The PDK used here is ASAP7 with modified .lib files: the timing, capacitance and power values were changed, while the .lef, .gds and wire RC files are unchanged. All results below are for the modified .lib, and differ from what the original PDK gives.

===== src/rtl/result_mem_arbiter.sv =====
// Single-port scheduler for the grayscale result memory. Shares one memory
// port between the display prefetch FIFO and the processor load/store port.
// Display refill wins when the FIFO is nearly empty, otherwise the CPU wins.
module result_mem_arbiter #(
  parameter int ADDR_W     = 19,
  parameter int DATA_W     = 8,
  parameter int NUM_PIX    = 307200,
  parameter int FIFO_DEPTH = 4,
  parameter int URGENT     = 2
) (
  input  logic              clk,
  input  logic              rst,
  input  logic              frame_start,
  input  logic              pix_pop,
  output logic [DATA_W-1:0] pix_data,
  output logic              pix_valid,
  output logic              underflow,
  input  logic              cpu_req,
  input  logic              cpu_we,
  input  logic [ADDR_W-1:0] cpu_addr,
  input  logic [DATA_W-1:0] cpu_wdata,
  output logic              cpu_gnt,
  output logic              cpu_rvalid,
  output logic [DATA_W-1:0] cpu_rdata,
  output logic [ADDR_W-1:0] mem_addr,
  output logic              mem_we,
  output logic [DATA_W-1:0] mem_wdata,
  input  logic [DATA_W-1:0] mem_rdata
);

  localparam int PTR_W = $clog2(FIFO_DEPTH);
  localparam int CNT_W = PTR_W + 1;

  // Who owns the data coming back on mem_rdata this cycle.
  typedef enum logic [1:0] {
    OWN_NONE = 2'd0,
    OWN_DISP = 2'd1,
    OWN_CPU  = 2'd2
  } owner_t;

  owner_t            owner_q;
  owner_t            owner_d;

  logic [DATA_W-1:0] fifo_mem [FIFO_DEPTH];
  logic [PTR_W-1:0]  rd_ptr;
  logic [PTR_W-1:0]  wr_ptr;
  logic [CNT_W-1:0]  count;
  logic [ADDR_W-1:0] fetch_addr;
  logic              fetch_done;
  logic [ADDR_W-1:0] last_addr;
  logic [DATA_W-1:0] last_pix;
  logic              underflow_q;

  logic              restart;
  logic              inflight;
  int                occupancy;
  logic              disp_eligible;
  logic              disp_urgent;
  logic              issue_disp;
  logic              push;
  logic              pop_ok;

  // A restart (reset or new frame) blocks issue and discards display returns.
  assign restart  = rst | frame_start;
  assign inflight = (owner_q == OWN_DISP);

  // Display eligibility counts entries already stored plus the one returning.
  always_comb begin
    occupancy     = int'(count) + int'(inflight);
    disp_eligible = !fetch_done && (occupancy < FIFO_DEPTH);
    disp_urgent   = disp_eligible && (occupancy < URGENT);
  end

  // Per-cycle arbitration: urgent display, then CPU, then opportunistic display.
  always_comb begin
    // NOTE: every output of this block gets a default first, so no path can
    // leave a signal unassigned and infer a latch.
    issue_disp = 1'b0;
    cpu_gnt    = 1'b0;
    mem_we     = 1'b0;
    mem_addr   = last_addr;
    mem_wdata  = '0;
    owner_d    = OWN_NONE;
    if (restart) begin
      issue_disp = 1'b0;
    end else if (disp_urgent) begin
      issue_disp = 1'b1;
      mem_addr   = fetch_addr;
      owner_d    = OWN_DISP;
    end else if (cpu_req) begin
      cpu_gnt  = 1'b1;
      mem_addr = cpu_addr;
      mem_we   = cpu_we;
      if (cpu_we) begin
        mem_wdata = cpu_wdata;
      end else begin
        owner_d = OWN_CPU;
      end
    end else if (disp_eligible) begin
      issue_disp = 1'b1;
      mem_addr   = fetch_addr;
      owner_d    = OWN_DISP;
    end
  end

  // FIFO push/pop qualification; a restart cycle ignores both.
  assign push   = (owner_q == OWN_DISP) && !restart;
  assign pop_ok = pix_pop && (count != '0) && !restart;

  // FIFO storage; entries are only ever read after being written.
  always_ff @(posedge clk) begin
    // NOTE: the data array has no reset; pointers and count alone define
    // which entries are meaningful, so clearing the storage is unnecessary.
    if (push) begin
      fifo_mem[wr_ptr] <= mem_rdata;
    end
  end

  // Control state: pointers, count, fetch address, sticky underflow.
  always_ff @(posedge clk) begin
    // NOTE: sequential state uses non-blocking assignments so every register
    // samples the pre-edge values regardless of statement order.
    if (restart) begin
      rd_ptr      <= '0;
      wr_ptr      <= '0;
      count       <= '0;
      fetch_addr  <= '0;
      fetch_done  <= 1'b0;
      underflow_q <= 1'b0;
    end else begin
      if (push) begin
        wr_ptr <= wr_ptr + 1'b1;
      end
      if (pop_ok) begin
        rd_ptr <= rd_ptr + 1'b1;
      end
      case ({push, pop_ok})
        2'b10:   count <= count + 1'b1;
        2'b01:   count <= count - 1'b1;
        default: count <= count;
      endcase
      if (pix_pop && (count == '0)) begin
        underflow_q <= 1'b1;
      end
      if (issue_disp) begin
        fetch_addr <= fetch_addr + 1'b1;
        if (fetch_addr == ADDR_W'(NUM_PIX - 1)) begin
          fetch_done <= 1'b1;
        end
      end
    end
  end

  // Return ownership, held address for idle cycles, last popped pixel.
  always_ff @(posedge clk) begin
    if (rst) begin
      owner_q   <= OWN_NONE;
      last_addr <= '0;
      last_pix  <= '0;
    end else begin
      owner_q <= owner_d;
      if (issue_disp || cpu_gnt) begin
        last_addr <= mem_addr;
      end
      if (pop_ok) begin
        last_pix <= fifo_mem[rd_ptr];
      end
    end
  end

  assign pix_valid  = (count != '0);
  assign pix_data   = pix_valid ? fifo_mem[rd_ptr] : last_pix;
  assign underflow  = underflow_q;
  assign cpu_rvalid = (owner_q == OWN_CPU);
  assign cpu_rdata  = cpu_rvalid ? mem_rdata : '0;

endmodule

===== config.mk =====
export PLATFORM = asap7
export DESIGN_NAME = result_mem_arbiter
export DESIGN_NICKNAME = d
export VERILOG_FILES = /design/src/rtl/result_mem_arbiter.sv
export SDC_FILE = /design/constraint.sdc
export NUM_CORES = 1
export LEC_CHECK = 0
export ABC_CLOCK_PERIOD_IN_PS = 340
export BC_NLDM_LIB_FILES = /design/modified/asap7sc7p5t_AO_RVT_FF_nldm_211120.lib /design/modified/asap7sc7p5t_INVBUF_RVT_FF_nldm_220122.lib /design/modified/asap7sc7p5t_OA_RVT_FF_nldm_211120.lib /design/modified/asap7sc7p5t_SIMPLE_RVT_FF_nldm_211120.lib /design/modified/asap7sc7p5t_SEQ_RVT_FF_nldm_220123.lib
export BUFFER_PORTS_ARGS = -buffer_cell BUFx2_ASAP7_75t_R
export CAP_MARGIN = 20
export CELL_PAD_IN_SITES_DETAIL_PLACEMENT = 0
export CELL_PAD_IN_SITES_GLOBAL_PLACEMENT = 1
export CORE_MARGIN = 2
export CORE_UTILIZATION = 45
export CORNER = BC
export DETAILED_ROUTE_END_ITERATION = 16
export PLACE_DENSITY = 0.79
export SYNTH_ARGS = -nofsm -noshare
export SYNTH_HDL_FRONTEND = slang
export SYNTH_SLANG_ARGS = --single-unit

===== constraint.sdc =====
# times in ps, capacitances in fF
create_clock -name clk -period 340 [get_ports clk]
set_input_delay 0 -clock clk [delete_from_list [all_inputs] [get_ports clk]]
set_output_delay 0 -clock clk [all_outputs]
set_load 10 [all_outputs]

===== asap7_excerpts/config.mk =====
# From asap7/config.mk (excerpt)
# A value set with ?= is a default, which the design's own settings replace.
export DONT_USE_CELLS          = *x1p*_ASAP7* *xp*_ASAP7*
export DONT_USE_CELLS          += SDF* ICG*
export MIN_ROUTING_LAYER       ?= M2
export MIN_CLK_ROUTING_LAYER   ?= M4
export MAX_ROUTING_LAYER       ?= M7

===== asap7_excerpts/tech.lef =====
# From asap7/lef/asap7_tech_1x_201209.lef (excerpt)
LAYER M1
  TYPE ROUTING ;
  DIRECTION VERTICAL ;
  PITCH 0.036 ;
  WIDTH 0.018 ;
END M1
LAYER M2
  TYPE ROUTING ;
  DIRECTION HORIZONTAL ;
  WIDTH 0.018 ;
  PITCH 0.045 0.036 ;
END M2
LAYER M3
  TYPE ROUTING ;
  DIRECTION VERTICAL ;
  PITCH 0.036 ;
  WIDTH 0.018 ;
END M3
LAYER M4
  TYPE ROUTING ;
  DIRECTION HORIZONTAL ;
  PITCH 0.048 ;
  WIDTH 0.024 ;
END M4
LAYER M5
  TYPE ROUTING ;
  DIRECTION VERTICAL ;
  PITCH 0.048 ;
  WIDTH 0.024 ;
END M5
LAYER M6
  TYPE ROUTING ;
  DIRECTION HORIZONTAL ;
  PITCH 0.064 ;
  WIDTH 0.032 ;
END M6
LAYER M7
  TYPE ROUTING ;
  DIRECTION VERTICAL ;
  PITCH 0.064 ;
  WIDTH 0.032 ;
  TYPE ROUTING ;
  DIRECTION VERTICAL ;
END M7
# From asap7/lef/asap7sc7p5t_28_R_1x_220121a.lef (excerpt)
SITE asap7sc7p5t
  CLASS CORE ;
  SIZE 0.054 BY 0.270 ;
END asap7sc7p5t

===== asap7_excerpts/setRC.tcl =====
# From asap7/setRC.tcl (excerpt)
# kohm/um and fF/um, for estimates until the routed wires are extracted.
set_layer_rc -layer M2 -resistance 4.62311E-02 -capacitance 1.84542E-01
set_layer_rc -layer M3 -resistance 3.63251E-02 -capacitance 1.53955E-01
set_layer_rc -layer M4 -resistance 2.03083E-02 -capacitance 1.89434E-01
set_layer_rc -layer M5 -resistance 1.93005E-02 -capacitance 1.71593E-01
set_layer_rc -layer M6 -resistance 1.18619E-02 -capacitance 1.76146E-01
set_layer_rc -layer M7 -resistance 1.25311E-02 -capacitance 1.47030E-01
set_wire_rc -signal -resistance 3.23151E-02 -capacitance 1.73323E-01
set_wire_rc -clock -resistance 5.13971E-02 -capacitance 1.44549E-01

===== asap7_excerpts/modified/cells.lib =====
/* modified .lib (not the original values) */
/* An excerpt, not the whole library; the values are the modified ones that the flow read. Cells:
   for some kinds of gate, the type with the most total area after synthesis (run 1). Some cells of
   the worst setup path after layout (run 1) are included. Some of that path's arcs have their delay
   table, with only the index points near the path's slews and loads. Of an arc's conditions, only
   those that set its delay on the path are kept. Further tables are examples, with their first few
   index points only. Units and nominal conditions, the same in each file, are given once.
   Everything else is left out. */
/* /design/modified/asap7sc7p5t_AO_RVT_FF_nldm_211120.lib (modified) */
library (asap7sc7p5t_AO_RVT_FF_nldm_211120) {
  delay_model : table_lookup;
  capacitive_load_unit (1,ff);
  leakage_power_unit : "1pW";
  time_unit : "1ps";
  voltage_unit : "1V";
  nom_voltage : 0.77;
  lu_table_template (delay_template_7x7_x1) {
    variable_1 : input_net_transition;
    variable_2 : total_output_net_capacitance;
  }
  power_lut_template (power_template_7x7_x1) {
    variable_1 : input_transition_time;
    variable_2 : total_output_net_capacitance;
  }
  cell (AO21x1_ASAP7_75t_R) {
    area : 0.08748;
    leakage_power () {
      value : 217.34;
    }
    pin (Y) {
      direction : output;
      function : "(A1 * A2) + (B)";
      internal_power () {
        related_pin : "B";
        when : "(!A1 * !A2)";
        rise_power (power_template_7x7_x1) {
          index_1 ("5, 10");
          index_2 ("0.72, 1.44, 2.88");
          values ( \
            "0.156949, 0.164333, 0.170736", \
            "0.149413, 0.155489, 0.162117" \
          );
        }
      }
    }
    pin (A1) {
      direction : input;
      capacitance : 0.601408;
    }
    pin (A2) {
      direction : input;
      capacitance : 0.615148;
    }
    pin (B) {
      direction : input;
      capacitance : 0.615429;
    }
  }
  cell (AO32x1_ASAP7_75t_R) {
    area : 0.11664;
    pin (Y) {
      direction : output;
      function : "(A1 * A2 * A3) + (B1 * B2)";
      timing () {
        related_pin : "B1";
        timing_sense : positive_unate;
        timing_type : combinational;
        when : "(A1 * A2 * !A3 * B2)";
        cell_fall (delay_template_7x7_x1) {
          index_1 ("10, 20, 40");
          index_2 ("1.44, 2.88, 5.76, 11.52");
          values ( \
            "37.5071, 43.8549, 55.0729, 76.3313", \
            "42.2967, 48.6573, 59.8647, 80.9365", \
            "51.064, 57.3407, 68.6972, 89.7213" \
          );
        }
      }
    }
    pin (A1) {
      direction : input;
      capacitance : 0.539255;
    }
    pin (A2) {
      direction : input;
      capacitance : 0.455645;
    }
    pin (A3) {
      direction : input;
      capacitance : 0.501925;
    }
    pin (B1) {
      direction : input;
      capacitance : 0.471332;
    }
    pin (B2) {
      direction : input;
      capacitance : 0.429796;
    }
  }
  cell (AOI211x1_ASAP7_75t_R) {
    area : 0.17496;
    pin (Y) {
      direction : output;
      function : "(!A1 * !B * !C) + (!A2 * !B * !C)";
      timing () {
        related_pin : "A2";
        timing_sense : negative_unate;
        timing_type : combinational;
        cell_fall (delay_template_7x7_x1) {
          index_1 ("10, 20");
          index_2 ("0.72, 1.44");
          values ( \
            "20.0035, 24.8525", \
            "24.7205, 29.433" \
          );
        }
      }
    }
    pin (A1) {
      direction : input;
      capacitance : 0.888297;
    }
    pin (A2) {
      direction : input;
      capacitance : 0.96709;
    }
    pin (B) {
      direction : input;
      capacitance : 0.945821;
    }
    pin (C) {
      direction : input;
      capacitance : 1.02789;
    }
  }
  cell (AOI21x1_ASAP7_75t_R) {
    area : 0.11664;
    pin (Y) {
      direction : output;
      function : "(!A1 * !B) + (!A2 * !B)";
      timing () {
        related_pin : "B";
        timing_sense : negative_unate;
        timing_type : combinational;
        when : "(A1 * !A2)";
        cell_rise (delay_template_7x7_x1) {
          index_1 ("20, 40");
          index_2 ("0.36, 0.72");
          values ( \
            "15.6812, 17.7387", \
            "20.0607, 22.7115" \
          );
        }
      }
    }
    pin (A1) {
      direction : input;
      capacitance : 1.2026;
    }
    pin (A2) {
      direction : input;
      capacitance : 1.05708;
    }
    pin (B) {
      direction : input;
      capacitance : 1.20437;
    }
  }
}
/* /design/modified/asap7sc7p5t_INVBUF_RVT_FF_nldm_220122.lib (modified) */
library (asap7sc7p5t_INVBUF_RVT_FF_nldm_211120) {
  lu_table_template (delay_template_7x7_x1) {
    variable_1 : input_net_transition;
    variable_2 : total_output_net_capacitance;
  }
  cell (BUFx2_ASAP7_75t_R) {
    area : 0.0729;
    leakage_power () {
      value : 253.978;
    }
    pin (Y) {
      direction : output;
      function : "A";
    }
    pin (A) {
      direction : input;
      capacitance : 0.444322;
    }
  }
  cell (BUFx4f_ASAP7_75t_R) {
    area : 0.11664;
    pin (Y) {
      direction : output;
      function : "A";
      timing () {
        related_pin : "A";
        timing_sense : positive_unate;
        timing_type : combinational;
        cell_fall (delay_template_7x7_x1) {
          index_1 ("20, 40");
          index_2 ("5.76, 11.52, 23.04, 46.08");
          values ( \
            "21.6858, 25.8467, 33.4733, 48.4287", \
            "26.8668, 31.1521, 38.9396, 53.8624" \
          );
        }
      }
    }
    pin (A) {
      direction : input;
      capacitance : 0.839261;
    }
  }
  cell (INVx1_ASAP7_75t_R) {
    area : 0.04374;
    leakage_power () {
      value : 64.2539;
    }
    pin (Y) {
      direction : output;
      function : "!A";
      timing () {
        related_pin : "A";
        timing_sense : negative_unate;
        timing_type : combinational;
        cell_rise (delay_template_7x7_x1) {
          index_1 ("5, 10");
          index_2 ("0.72, 1.44, 2.88");
          values ( \
            "5.61139, 7.74504, 11.9231", \
            "7.20825, 9.56193, 13.7211" \
          );
        }
      }
    }
    pin (A) {
      direction : input;
      capacitance : 0.499113;
    }
  }
}
/* /design/modified/asap7sc7p5t_OA_RVT_FF_nldm_211120.lib (modified) */
library (asap7sc7p5t_OA_RVT_FF_nldm_211120) {
  lu_table_template (delay_template_7x7_x1) {
    variable_1 : input_net_transition;
    variable_2 : total_output_net_capacitance;
  }
  cell (OA21x2_ASAP7_75t_R) {
    area : 0.10206;
    leakage_power () {
      value : 232.05;
    }
    pin (Y) {
      direction : output;
      function : "(A1 * B) + (A2 * B)";
      timing () {
        related_pin : "A1";
        timing_sense : positive_unate;
        timing_type : combinational;
        cell_rise (delay_template_7x7_x1) {
          index_1 ("5, 10");
          index_2 ("1.44, 2.88, 5.76");
          values ( \
            "15.4645, 17.9666, 22.2526", \
            "16.9095, 19.4122, 23.6948" \
          );
        }
      }
    }
    pin (A1) {
      direction : input;
      capacitance : 0.655458;
    }
    pin (A2) {
      direction : input;
      capacitance : 0.687399;
    }
    pin (B) {
      direction : input;
      capacitance : 0.6745;
    }
  }
}
/* /design/modified/asap7sc7p5t_SIMPLE_RVT_FF_nldm_211120.lib (modified) */
library (asap7sc7p5t_SIMPLE_RVT_FF_nldm_250407) {
  lu_table_template (delay_template_7x7) {
    variable_1 : input_net_transition;
    variable_2 : total_output_net_capacitance;
  }
  power_lut_template (power_template_7x7) {
    variable_1 : input_transition_time;
    variable_2 : total_output_net_capacitance;
  }
  cell (AND3x1_ASAP7_75t_R) {
    area : 0.08748;
    cell_leakage_power : 157.337;
    leakage_power () {
      value : 157.337;
    }
    pin (Y) {
      direction : output;
      function : "(A * B * C)";
      timing () {
        related_pin : "B";
        timing_sense : positive_unate;
        timing_type : combinational;
        cell_rise (delay_template_7x7) {
          index_1 ("40, 80");
          index_2 ("0.72, 1.44");
          values ( \
            "23.8391, 26.7087", \
            "28.0688, 30.9953" \
          );
        }
      }
    }
    pin (A) {
      direction : input;
      capacitance : 0.646789;
    }
    pin (B) {
      direction : input;
      capacitance : 0.606323;
    }
    pin (C) {
      direction : input;
      capacitance : 0.638963;
    }
  }
  cell (NAND2x1_ASAP7_75t_R) {
    area : 0.08748;
    cell_leakage_power : 184.017;
    leakage_power () {
      value : 184.017;
    }
    pin (Y) {
      direction : output;
      function : "(!A) + (!B)";
      timing () {
        related_pin : "A";
        timing_sense : negative_unate;
        timing_type : combinational;
        cell_rise (delay_template_7x7) {
          index_1 ("5, 10, 20");
          index_2 ("0.72, 1.44, 2.88");
          values ( \
            "7.91004, 9.95234, 13.9223", \
            "9.58186, 11.6364, 15.6333", \
            "12.5402, 14.9847, 19.1393" \
          );
        }
      }
      internal_power () {
        related_pin : "B";
        rise_power (power_template_7x7) {
          index_1 ("5, 10");
          index_2 ("0.72, 1.44, 2.88");
          values ( \
            "0.214963, 0.235024, 0.25338", \
            "0.196059, 0.213464, 0.233709" \
          );
        }
      }
    }
    pin (A) {
      direction : input;
      capacitance : 1.02503;
    }
    pin (B) {
      direction : input;
      capacitance : 1.02652;
    }
  }
  cell (NOR2x1_ASAP7_75t_R) {
    area : 0.08748;
    cell_leakage_power : 105.966;
    leakage_power () {
      value : 105.966;
    }
    pin (Y) {
      direction : output;
      function : "(!A * !B)";
      timing () {
        related_pin : "A";
        timing_sense : negative_unate;
        timing_type : combinational;
        cell_rise (delay_template_7x7) {
          index_1 ("5, 10, 20");
          index_2 ("0.72, 1.44, 2.88");
          values ( \
            "11.1204, 14.2165, 20.272", \
            "13.1178, 16.3128, 22.3986", \
            "15.6912, 19.5004, 26.2628" \
          );
        }
      }
    }
    pin (A) {
      direction : input;
      capacitance : 1.1766;
    }
    pin (B) {
      direction : input;
      capacitance : 1.19253;
    }
  }
  cell (OR4x1_ASAP7_75t_R) {
    area : 0.10206;
    cell_leakage_power : 127.02;
    leakage_power () {
      value : 127.02;
    }
    pin (Y) {
      direction : output;
      function : "(A) + (B) + (C) + (D)";
      timing () {
        related_pin : "A";
        timing_sense : positive_unate;
        timing_type : combinational;
        cell_rise (delay_template_7x7) {
          index_1 ("5, 10");
          index_2 ("0.72, 1.44, 2.88");
          values ( \
            "10.4719, 12.634, 16.689", \
            "11.9681, 14.1329, 18.1997" \
          );
        }
      }
    }
    pin (A) {
      direction : input;
      capacitance : 0.499267;
    }
    pin (B) {
      direction : input;
      capacitance : 0.46637;
    }
    pin (C) {
      direction : input;
      capacitance : 0.465374;
    }
    pin (D) {
      direction : input;
      capacitance : 0.479137;
    }
  }
  cell (XNOR2x2_ASAP7_75t_R) {
    area : 0.16038;
    cell_leakage_power : 365.845;
    leakage_power () {
      value : 365.845;
    }
    pin (Y) {
      direction : output;
      function : "(A * B) + (!A * !B)";
      timing () {
        related_pin : "A";
        timing_sense : non_unate;
        timing_type : combinational;
        cell_rise (delay_template_7x7) {
          index_1 ("5, 10");
          index_2 ("1.44, 2.88, 5.76");
          values ( \
            "36.2868, 40.2547, 47.3786", \
            "38.3087, 42.2861, 49.4029" \
          );
        }
      }
    }
    pin (A) {
      direction : input;
      capacitance : 1.00648;
    }
    pin (B) {
      direction : input;
      capacitance : 0.943336;
    }
  }
}
/* /design/modified/asap7sc7p5t_SEQ_RVT_FF_nldm_220123.lib (modified) */
library (asap7sc7p5t_SEQ_RVT_FF_nldm_220123) {
  lu_table_template (delay_template_7x7) {
    variable_1 : input_net_transition;
    variable_2 : total_output_net_capacitance;
  }
  power_lut_template (passive_power_template_7x1) {
    variable_1 : input_transition_time;
  }
  cell (DFFHQNx1_ASAP7_75t_R) {
    area : 0.2916;
    leakage_power () {
      value : 427.982;
    }
    pin (QN) {
      direction : output;
      function : "IQN";
    }
    pin (CLK) {
      direction : input;
      capacitance : 0.381067;
      internal_power () {
        when : "(!D * !QN)";
        fall_power (passive_power_template_7x1) {
          index_1 ("5, 10, 20");
          values ( \
            "0.642345, 0.63716, 0.632546" \
          );
        }
      }
    }
    pin (D) {
      direction : input;
      capacitance : 0.453585;
    }
    ff (IQN,IQNN) {
      clocked_on : "CLK";
      next_state : "!D";
    }
  }
  cell (DFFHQNx2_ASAP7_75t_R) {
    area : 0.30618;
    pin (QN) {
      direction : output;
      function : "IQN";
      timing () {
        related_pin : "CLK";
        timing_sense : non_unate;
        timing_type : rising_edge;
        cell_rise (delay_template_7x7) {
          index_1 ("5, 10, 20");
          index_2 ("2.88, 5.76, 11.52");
          values ( \
            "63.9757, 73.0658, 87.7245", \
            "66.2911, 75.4146, 90.088", \
            "70.1203, 79.2071, 93.8646" \
          );
        }
      }
    }
    pin (CLK) {
      direction : input;
      capacitance : 0.38103;
    }
    pin (D) {
      direction : input;
      capacitance : 0.453734;
    }
    ff (IQN,IQNN) {
      clocked_on : "CLK";
      next_state : "!D";
    }
  }
}

# results with the modified .lib
Cells and area after synthesis (run 1), for the excerpt's cell types:

Cells by type
* DFFHQNx1: count 91, total area 26.536 um^2
* NAND2x1: count 47, total area 4.112 um^2
* AO21x1: count 41, total area 3.587 um^2
* OA21x2: count 29, total area 2.960 um^2
* AOI21x1: count 25, total area 2.916 um^2
* AND3x1: count 28, total area 2.449 um^2
* INVx1: count 54, total area 2.362 um^2
* AO32x1: count 19, total area 2.216 um^2
* BUFx2: count 26, total area 1.895 um^2
* NOR2x1: count 21, total area 1.837 um^2
* OR4x1: count 12, total area 1.225 um^2
* XNOR2x2: count 5, total area 0.802 um^2
* BUFx4f: count 2, total area 0.233 um^2
* AOI211x1: count 1, total area 0.175 um^2
* other types (28): count 140, total area 16.782 um^2
* all cells: count 541, total area 70.086 um^2

Slew, load and delay along the final worst setup path (run 1):

Loads are pin plus wire capacitance. Wire resistance can move a delay away from a plain table lookup.

* path type: flip-flop to output port
* launch clock arrival: 49.4 ps

Arcs
* DFFHQNx2: pins CLK to QN, edge in and out rise to rise, wire delay to the input 0.0 ps, input transition 17.8 ps, fanout 7, load capacitance 6.84 fF, arc delay 80.9 ps, arrival at the output 130.2 ps
* AND3x1: pins B to Y, edge in and out rise to rise, wire delay to the input 0.7 ps, input transition 48.7 ps, fanout 1, load capacitance 1.15 fF, arc delay 26.4 ps, arrival at the output 157.4 ps
* AOI211x1: pins A2 to Y, edge in and out rise to fall, wire delay to the input 0.1 ps, input transition 13.2 ps, fanout 1, load capacitance 0.92 fF, arc delay 22.8 ps, arrival at the output 180.3 ps
* BUFx4f: pins A to Y, edge in and out fall to fall, wire delay to the input 0.1 ps, input transition 28.7 ps, fanout 30, load capacitance 21.45 fF, arc delay 32.3 ps, arrival at the output 212.7 ps
* AO32x1: pins B1 to Y, edge in and out fall to fall, wire delay to the input 4.0 ps, input transition 39.0 ps, fanout 2, load capacitance 2.89 fF, arc delay 56.9 ps, arrival at the output 273.5 ps
* AOI21x1: pins B to Y, edge in and out fall to rise, wire delay to the input 0.2 ps, input transition 30.7 ps, fanout 1, load capacitance 0.57 fF, arc delay 19.4 ps, arrival at the output 293.1 ps
* BUFx2: pins A to Y, edge in and out rise to rise, wire delay to the input 0.0 ps, input transition 26.2 ps, fanout 1, load capacitance 10.47 fF, arc delay 32.9 ps, arrival at the output 326.0 ps

* arrival: 328.2 ps
* required time: 340.0 ps
* setup slack: 11.8 ps

# results with the modified .lib
==> flow_metrics.py, run 1 <==
metrics = {
    "flow_run": {
        "cap_violations": 0,
    },
    "timing": {
        "setup_tns_ps": 0,
        "fin_crit_ps": 328,
        "finalHoldViolCount": 0,
        "max-slew-margin-rel_pct": 61.4,
        "min_period_over_period_pct": 96.5,
        "setup_viol": 0,
        "rsz0062_at_grt": "false",
        "finalClockSkew_ps": 3.04,
        "slew_viol_final": 0,
        "max_slew.worst_pin.slew_ps": 123,
        "fmax_mhz": 3050,
    },
    "clock_tree": {
        "root_buffer": "BUFx4",
        "cts.sinks": 91,
        "cts_max_path_buffers": 2,
        "numCtsBuffers": 9,
        "clk_pin_slew_ps": 18,
        "insertion_delay_ps": 50,
        "h-tree-depth": 3,
        "tritoncts": "done",
    },
    "power": {
        "leakage_nw": 133,
        "p_int_mw": 0.634,
        "pwr-share-seq_pct": 46.0,
        "comb_power_share_pct": 25.6,
        "p_clk_share_pct": 28.4,
        "p_per_area_nw_per_um2": 10400,
        "sw_frac_of_total_pct": 27.6,
        "power_mw": 0.875,
        "switching_power_mw": 0.242,
        "vdd_drop_max_uv": 2640,
    },
    "floorplan": {
        "core_um2": 151,
        "rows": 45,
        "die_area_um2": 272,
        "die-height_um": 16.5,
        "io_pins": 89,
        "fp.dieW_um": 16.5,
        "initial_core_util_pct": 46.4,
    },
    "worst_setup_path": {
        "required_ps": 340,
        "crit_path_max_fanout": 30,
        "crit_type": "flip-flop to primary output",
        "crit_path_end_kind": "primary output",
        "crit_path_start_kind": "flip-flop",
        "arrival_ps": 328,
    },
    "synthesis": {
        "ys.flop_type": "DFFHQNx1",
        "synth_top_area_share_pct": 37.9,
        "synth_commonest_cells": "91 x DFFHQNx1, 54 x INVx1, 47 x NAND2x1",
        "ys_seq_area_share_pct": 37.9,
        "yosysTopAreaCell": "DFFHQNx1",
        "syn_area_per_cell_um2": 0.130,
        "synthCells": 541,
        "ys_ff_latch": 91,
        "ys_top_cells_by_area": "DFFHQNx1 38%, NAND2x1 5.9%, AO21x1 5.1%",
        "synth_area_um2": 70.1,
        "async_flop_share_pct": 0,
        "synth_most_common_cell": "DFFHQNx1",
        "netlist-cell-type-count": 42,
        "yosys_warnings": 1,
        "syn_nets": 582,
    },
    "place": {
        "numPortBuffers": 88,
        "dpl.cell_count": 679,
        "place.gp.congestion": 0.553,
        "dpl.hpwl_mm": 1.04,
    },
    "cells_and_area": {
        "diodes": 0,
        "seq_area_um2": 26.6,
        "final_cells": 789,
        "multi_input_area_um2": 36.3,
        "n_fill_cell": 826,
        "fin_nets": 736,
        "area_growth_pct": 20.3,
        "drive_above_1_share_pct": 43.6,
    },
    "global_routing": {
        "grt_pass1_wl_mm": 2.40,
        "grt_max_degree": 44,
        "grt-ovfl-total": 0,
        "grt_pass1_vias": 5070,
        "grt_use_total_pct": 6.76,
    },
    "drt": {
        "drt_iter0_drc": 111,
        "first_pass_iters": 4,
        "ant_nets": 0,
        "dr_total_vias": 5358,
        "vias_per_cell": 6.79,
        "wl_per_cell_um": 1.93,
        "wl_mm": 1.52,
        "drc": 0,
    },
    "worst_hold_path": {
        "hold_path.class": "input pin to flip-flop",
    },
    "outcome": {
        "status": "complete, no violations",
    },
}
## logic make-up (layout without fill, tap and decap cells)
group / after synthesis / count (layout) / share of synthesized area, %
AO/OA/AOI/OAI: 169 / 169 / 27.8
AND/OR/NAND/NOR: 165 / 165 / 22.3
XOR/XNOR: 7 / 7 / 1.64
buffers and inverters: 109 / 267 / 10.4
flip-flops: 91 / 91 / 37.9
## layout make-up
| type | count | area share [%] |
|---|---|---|
| well taps | 90 | 3.11 |
| repair buffers | 193 | 17.1 |
| inverters | 59 | 3.23 |
| clock buffers | 12 | 1.66 |
| multi-input cells | 341 | 43.0 |
| flip-flops and latches | 91 | 31.5 |
| clock inverters | 3 | 0.311 |
## registers in the layout, indices dropped and copies added, names as in the netlist, named ones only
signal and cells:
rd_ptr 2, wr_ptr 2, fetch_done 1, last_addr 19, last_pix 8, owner_q 2
count 3, underflow 1, fifo_mem 32, fetch_addr 19
## timing repair
action                     CTS  global route
hold endpoints to repair    58             0
resized for setup            3             2
hold buffers                85             0
pin swaps                    4             6
setup buffers                0            10
setup endpoints to repair   19            19
## power groups by stage
| stage | Combinational (mW) | Sequential (mW) | Clock (mW) |
|---|---|---|---|
| global route | 0.233 | 0.404 | 0.262 |
| finish | 0.224 | 0.403 | 0.248 |
| CTS | 0.220 | 0.403 | 0.251 |
| floorplan | 0.158 | 0.414 | 0 |
| detailed placement | 0.195 | 0.416 | 0 |
| global placement | 0.194 | 0.416 | 0 |
## worst paths after layout
check,startpoint,endpoint,slack (ps),cells after the start
max,count[2],mem_addr[9],12,6
min reg2reg,last_addr[13],last_addr[13],52,1
min,mem_rdata[4],fifo_mem[2][4],3,5
max reg2reg,count[1],fetch_addr[13],35,6
## metrics by stage
stage	util, %	area (um2)	worst slack (ps)	hold slack, ps
finish	55.9	84.3	11.8	2.78
global route	55.9	84.3	0.599	0.150
CTS	55.3	83.4	0.813	0.157
detailed placement	50.0	75.5	40.3	19.0
global placement	50.0	75.5	43.8	19.0
floorplan	-	70.1	83.0	0.751
## cell usage in the layout, fill, tap and decap left out, types with 9 or more instances in the layout
| master | netlist | final |
|---|---|---|
| AO32x1 | 19 | 19 |
| BUFx4 | 0 | 9 |
| AND2x2 | 16 | 16 |
| AND3x1 | 28 | 27 |
| AND4x1 | 9 | 9 |
| AOI21x1 | 25 | 25 |
| OAI22x1 | 19 | 19 |
| BUFx2 | 26 | 174 |
| NOR2x1 | 21 | 21 |
| BUFx3 | 13 | 18 |
| OR3x1 | 13 | 13 |
| OR4x1 | 12 | 12 |
| AO21x1 | 41 | 40 |
| NAND2x1 | 47 | 47 |
| INVx1 | 54 | 54 |
| DFFHQNx1 | 91 | 88 |
| OA21x2 | 29 | 29 |
| OA211x2 | 20 | 20 |
## worst max-delay path, cell delays in order (launching register included)
cell and delay (ps):
DFFHQNx2 81, AND3x1 26, AOI211x1 23, BUFx4f 32
AO32x1 57, AOI21x1 19, BUFx2 33
## layer usage
layer,up-vias,track usage [%],wire length (um),part of all wire [%]
M7,-,0,0,0
M5,2,2.64,78,5.1
M3,259,12.7,698,46
M1,2184,-,-,-
M4,58,2.80,145,9.5
M6,0,0,0,0
M2,2855,14.9,598,39
(Power assumes the default switching activity.)
==> run 2, diff against run 1 <==
--- a/config.mk
+++ b/config.mk
@@ -15,7 +15,8 @@
 export CORE_UTILIZATION = 45
 export CORNER = BC
 export DETAILED_ROUTE_END_ITERATION = 16
-export PLACE_DENSITY = 0.79
+export PLACE_DENSITY_LB_ADDON = 0.1
+export SETUP_SLACK_MARGIN = 20.0
 export SYNTH_ARGS = -nofsm -noshare
 export SYNTH_HDL_FRONTEND = slang
 export SYNTH_SLANG_ARGS = --single-unit
# results with the modified .lib
==> run 2 against run 1 <==
- wire length up 7.0%
- maximum frequency fell by 2.1%
- critical path depth stayed put
- sequential share of layout area shrank 1.5 points
- register-to-register slack better by 7 ps
- sequential power hardly changed
- die area did not move
==> flow_metrics.py, run 2 (synthesis results as in run 1) <==
metrics = {
    "floorplan": {
        "die-height_um": 16.5,
        "fp.dieW_um": 16.5,
        "initial_core_util_pct": 46.4,
        "core_um2": 151,
        "die_area_um2": 272,
        "io_pins": 89,
        "rows": 45,
    },
    "drt": {
        "drc": 0,
        "dr_total_vias": 5535,
        "wl_mm": 1.63,
        "m3RoutedLength_um": 725,
        "wl_per_cell_um": 2.00,
        "ant_nets": 0,
        "vias_per_cell": 6.82,
        "first_pass_iters": 4,
        "wl_m4_um": 157,
        "drt_iter0_drc": 173,
        "m2_length_um": 657,
        "top_layer": "M5",
    },
    "place": {
        "numPortBuffers": 88,
        "dpl.hpwl_mm": 1.05,
        "place.gp.congestion": 0.551,
    },
    "timing": {
        "min_period_over_period_pct": 98.6,
        "setup_tns_ps": 0,
        "finalClockSkew_ps": 3.16,
        "max_slew.worst_pin.slew_ps": 127,
        "holdWs_ps": 1.47,
        "slew_viol_final": 0,
        "setup_viol": 0,
        "fmax_mhz": 2980,
        "fin_crit_ps": 335,
        "max-slew-margin-rel_pct": 60.3,
        "finalHoldViolCount": 0,
        "rsz0062_at_grt": "true",
    },
    "clock_tree": {
        "tritoncts": "done",
        "h-tree-depth": 3,
        "cts.sinks": 91,
        "numCtsBuffers": 9,
        "cts_max_path_buffers": 2,
        "clk_pin_slew_ps": 20,
        "insertion_delay_ps": 51,
        "root_buffer": "BUFx4",
    },
    "worst_setup_path": {
        "required_ps": 340,
        "arrival_ps": 335,
        "crit_path_end_kind": "primary output",
        "r2r_cells": 6,
        "slowest_stage": "DFFHQNx2",
        "slowest_delay_ps": 80,
        "crit_path_start_kind": "flip-flop",
        "r2r_setup_slack_ps": 42,
        "crit_type": "flip-flop to primary output",
        "crit_start": "count[0]",
        "critPathCapture": "mem_addr[16]",
        "crit_path_max_fanout": 38,
        "path_cells": "NOR2x2 -> AO31x2 -> AO21x2 -> BUFx12f -> AOI21x1 -> BUFx6f",
        "r2r-end": "fetch_addr[13]",
        "reg2reg_from": "count[1]",
    },
    "cells_and_area": {
        "top_regs": "fifo_mem x32, fetch_addr x19, last_addr x19",
        "seq_area_um2": 26.6,
        "area_growth_pct": 26.2,
        "largest_reg_flops": 32,
        "n_fill_cell": 795,
        "multi_input_area_um2": 36.5,
        "drive_above_1_share_pct": 45.4,
        "fin_nets": 758,
        "diodes": 0,
        "regMostFlops": "fifo_mem",
        "layout_commonest_cell": "BUFx2",
        "final_cell_mix": "142 x BUFx2, 88 x DFFHQNx1, 54 x INVx1",
    },
    "power": {
        "vdd_drop_max_uv": 2740,
        "power_mw": 0.956,
        "leakage_nw": 148,
        "p_per_area_nw_per_um2": 10800,
    },
    "flow_run": {
        "cap_violations": 0,
    },
    "global_routing": {
        "grt_use_total_pct": 7.22,
        "grt-ovfl-total": 0,
        "grt_pass1_wl_mm": 2.52,
        "grt_max_degree": 44,
        "grt_pass1_vias": 5127,
    },
    "worst_hold_path": {
        "hold_depth": 5,
        "hold_path.class": "input pin to flip-flop",
    },
    "outcome": {
        "status": "complete, no violations",
    },
}
-- run 2: area by class of cell --
cell class,instances,area share (%)
multi-input cells,342,41.3
flip-flops and latches,91,30.1
repair buffers,214,20.2
inverters,59,3.10
well taps,90,2.97
clock buffers,13,2.03
clock inverters,3,0.346
-- run 2: repair_timing --
action / 4_1_cts / 5_1_grt
pin swaps: 19 / 19
gates cloned: 2 / 2
hold buffers: 72 / 0
resized for setup: 26 / 24
setup buffers: 32 / 7
setup endpoints to repair: 19 / 19
hold endpoints to repair: 60 / 0
-- run 2: worst max-delay path: cells and delay by family (launching register included) --
family	cells	cell delay, ps
AOI/OAI and AO/OA	3	103
buffers and inverters	2	44
DFF	1	80
and+or+nand+nor	1	23
-- run 2: layer usage --
metal | vias to the layer above | global-route usage [%]
M4 | 64 | 2.83
M2 | 2961 | 16.3
M1 | 2230 | -
M6 | 0 | 0
M3 | 280 | 13.2
M5 | 0 | 3.00
M7 | - | 0
-- run 2: how the worst min path moves through the flow --
stage | startpoint | endpoint | slack, ps
2_1_floorplan | mem_rdata[0] | fifo_mem[1][0] | 0.8
3_3_place_gp | mem_rdata[6] | fifo_mem[2][6] | 19
3_5_place_dp | mem_rdata[6] | fifo_mem[1][6] | 19
4_1_cts | cpu_req | fetch_addr[11] | 0.3
5_1_grt | cpu_req | fetch_addr[11] | 0.6
6_report | cpu_req | fetch_addr[11] | 1
-- run 2: power by group --
part           total (mW)  internal [mW]  switching (mW)
Combinational       0.249          0.133           0.116
Clock               0.305          0.188           0.117
Sequential          0.402          0.383          0.0194
Total               0.956          0.704           0.252
-- run 2: per-stage QoR --
stage               util [%]  setup slack, ps  instance area (um2)  std cells
floorplan                  -             83.0                 70.1        541
global placement        50.1             43.8                 75.7        681
detailed placement      50.1             41.8                 75.7        681
CTS                     57.3             18.3                 86.5        803
global route            58.6             4.87                 88.4        812
finish                  58.6             4.90                 88.4        812
==> run 3, diff against run 2 <==
--- a/config.mk
+++ b/config.mk
@@ -5,14 +5,14 @@
 export SDC_FILE = /design/constraint.sdc
 export NUM_CORES = 1
 export LEC_CHECK = 0
-export ABC_CLOCK_PERIOD_IN_PS = 340
+export ABC_CLOCK_PERIOD_IN_PS = 295
 export BC_NLDM_LIB_FILES = /design/modified/asap7sc7p5t_AO_RVT_FF_nldm_211120.lib /design/modified/asap7sc7p5t_INVBUF_RVT_FF_nldm_220122.lib /design/modified/asap7sc7p5t_OA_RVT_FF_nldm_211120.lib /design/modified/asap7sc7p5t_SIMPLE_RVT_FF_nldm_211120.lib /design/modified/asap7sc7p5t_SEQ_RVT_FF_nldm_220123.lib
 export BUFFER_PORTS_ARGS = -buffer_cell BUFx2_ASAP7_75t_R
 export CAP_MARGIN = 20
 export CELL_PAD_IN_SITES_DETAIL_PLACEMENT = 0
 export CELL_PAD_IN_SITES_GLOBAL_PLACEMENT = 1
 export CORE_MARGIN = 2
-export CORE_UTILIZATION = 45
+export CORE_UTILIZATION = 41
 export CORNER = BC
 export DETAILED_ROUTE_END_ITERATION = 16
 export PLACE_DENSITY_LB_ADDON = 0.1
==> constraint.sdc (replaced) <==
# times in ps, capacitances in fF
create_clock -name clk -period 295 [get_ports clk]
set_input_delay 0 -clock clk [delete_from_list [all_inputs] [get_ports clk]]
set_output_delay 0 -clock clk [all_outputs]
set_load 10 [all_outputs]
# results with the modified .lib
==> run 3 against run 2 <==
- the flow now finishes with violations (negative setup slack)
- sequential cell count unchanged
- core utilization down 2.1 points
- combinational power up 20%
- setup slack worse by 8.8 ps
- highest routed layer unchanged
==> flow_metrics.py, run 3 (synthesis results as in run 1) <==
metrics = {
    "power": {
        "sw_frac_of_total_pct": 27.5,
        "pwr-share-seq_pct": 43.9,
        "vdd_drop_max_uv": 4000,
        "leakage_nw": 173,
        "p_int_mw": 0.764,
        "comb_power_share_pct": 28.3,
        "p_per_area_nw_per_um2": 11300,
        "p_clk_share_pct": 27.8,
        "switching_power_mw": 0.291,
        "power_mw": 1.06,
    },
    "clock_tree": {
        "cts.sinks": 91,
        "numCtsBuffers": 9,
        "clk_pin_slew_ps": 19,
        "h-tree-depth": 3,
        "tritoncts": "done",
        "root_buffer": "BUFx4",
        "insertion_delay_ps": 51,
        "cts_max_path_buffers": 2,
    },
    "place": {
        "numPortBuffers": 88,
        "place.gp.congestion": 0.557,
        "dpl.hpwl_mm": 1.12,
        "post_dp_cell_area_um2": 77.2,
        "dpl.cell_count": 700,
    },
    "worst_setup_path": {
        "crit_type": "flip-flop to primary output",
        "path_cells": "BUFx3 -> AND3x1 -> AOI211x1 -> BUFx3 -> BUFx6f -> AO32x1 -> AOI21x1 -> BUFx6f",
        "crit_path_end_kind": "primary output",
        "crit_path_max_fanout": 5,
        "arrival_ps": 299,
        "crit_path_start_kind": "flip-flop",
        "required_ps": 295,
        "slowest_stage": "DFFHQNx1",
        "slowest_delay_ps": 59,
    },
    "cells_and_area": {
        "final_cell_mix": "123 x BUFx2, 91 x DFFHQNx1, 64 x BUFx3",
        "stdcell_area_um2": 93.3,
        "final_cells": 844,
        "top_regs": "fifo_mem x32, fetch_addr x19, last_addr x19",
        "area_growth_pct": 33.1,
        "drive_above_1_share_pct": 47.5,
        "regMostFlops": "fifo_mem",
        "layout_commonest_cell": "BUFx2",
        "diodes": 0,
        "fin_nets": 786,
        "largest_reg_flops": 32,
    },
    "global_routing": {
        "grt_pass1_wl_mm": 2.64,
        "grt-ovfl-total": 0,
        "grt_max_degree": 38,
        "grt_pass1_vias": 5305,
        "grt_use_total_pct": 7.07,
    },
    "drt": {
        "drc": 0,
        "first_pass_iters": 4,
        "wl_per_cell_um": 2.06,
        "dr_total_vias": 5690,
        "ant_nets": 0,
        "drt_iter0_drc": 148,
        "wl_mm": 1.74,
        "vias_per_cell": 6.74,
    },
    "flow_run": {
        "cap_violations": 0,
    },
    "timing": {
        "finalClockSkew_ps": 3.36,
        "max_slew.worst_pin.slew_ps": 105,
        "min_period_over_period_pct": 101,
        "finalHoldViolCount": 0,
        "max-slew-margin-rel_pct": 67.0,
        "holdWs_ps": 2.73,
        "setup_tns_ps": -18.9,
        "fmax_mhz": 3350,
        "slew_viol_final": 0,
        "fin_ws_ps": -3.88,
        "fin_crit_ps": 299,
        "rsz0062_at_grt": "true",
        "setup_viol": 11,
    },
    "floorplan": {
        "die-height_um": 17.1,
        "die_area_um2": 292,
        "core_um2": 165,
        "rows": 47,
        "io_pins": 89,
        "initial_core_util_pct": 42.4,
        "fp.dieW_um": 17.1,
    },
    "worst_hold_path": {
        "hold_path.class": "input pin to flip-flop",
    },
    "outcome": {
        "violations": "negative setup slack",
        "status": "complete, but fails checks",
    },
}
run 3: cell count changes in the layout (fill, tap and decap cells not counted), moves of 3 or more:
cell / delta
BUFx12f: +3
BUFx3: +12
BUFx4f: +5
DFFHQNx2: -3
DFFHQNx1: +3
BUFx6f: +28
BUFx2: -19
run 3: routing by layer:
metal	wire length [um]	track usage [%]	part of all wire, %
M2	698	15.9	40
M6	0	0	0
M4	167	2.93	9.6
M7	0	0	0
M5	77	2.23	4.4
M3	797	13.4	46
run 3: power groups by stage:
stage / registers, mW / clock network, mW / logic (mW)
6_report: 0.464 / 0.293 / 0.299
3_5_place_dp: 0.479 / 0 / 0.226
4_1_cts: 0.463 / 0.297 / 0.285
5_1_grt: 0.464 / 0.313 / 0.310
3_3_place_gp: 0.479 / 0 / 0.226
2_1_floorplan: 0.477 / 0 / 0.182
run 3: per-stage QoR:
step                      setup slack (ps)  util [%]
after floorplan                       38.0         -
after CTS                            -4.25      54.3
final                                -3.88      56.5
after global routing                 -14.4      56.5
after global placement                30.3      46.7
after detailed placement              26.0      46.7
run 3: layout make-up:
class | count | area, um2
clock buffer | 11 | 1.33
clock inverter | 5 | 0.423
fill | 890 | 71.9
inverter | 59 | 2.76
multi-input combinational | 341 | 36.5
sequential | 91 | 26.5
tap | 94 | 2.74
timing repair buffer | 243 | 23.0
run 3: worst paths after layout:
kind | cells after the start | slack (ps) | start | end
setup / recovery | 8 | -4 | count[1] | mem_addr[8]
hold / removal | 5 | 3 | mem_rdata[6] | fifo_mem[2][6]
hold reg to reg | 1 | 52 | last_addr[7] | last_addr[7]
setup reg to reg | 8 | 19 | count[0] | fetch_addr[13]
run 3: worst max-delay path, delay by kind of cell (launching register included):
| family | cells | cell delay, ps |
|---|---|---|
| AO/OA/AOI/OAI | 3 | 87 |
| buffers and inverters | 4 | 80 |
| flip-flops | 1 | 59 |
| AND/OR/NAND/NOR | 1 | 19 |
run 3: what timing repair did:
item,CTS,global route
hold buffers,71,1
pin swaps,26,27
gates resized for setup,85,48
setup endpoints to repair,20,45
cloned,5,2
setup buffers,31,18
hold endpoints to repair,65,1
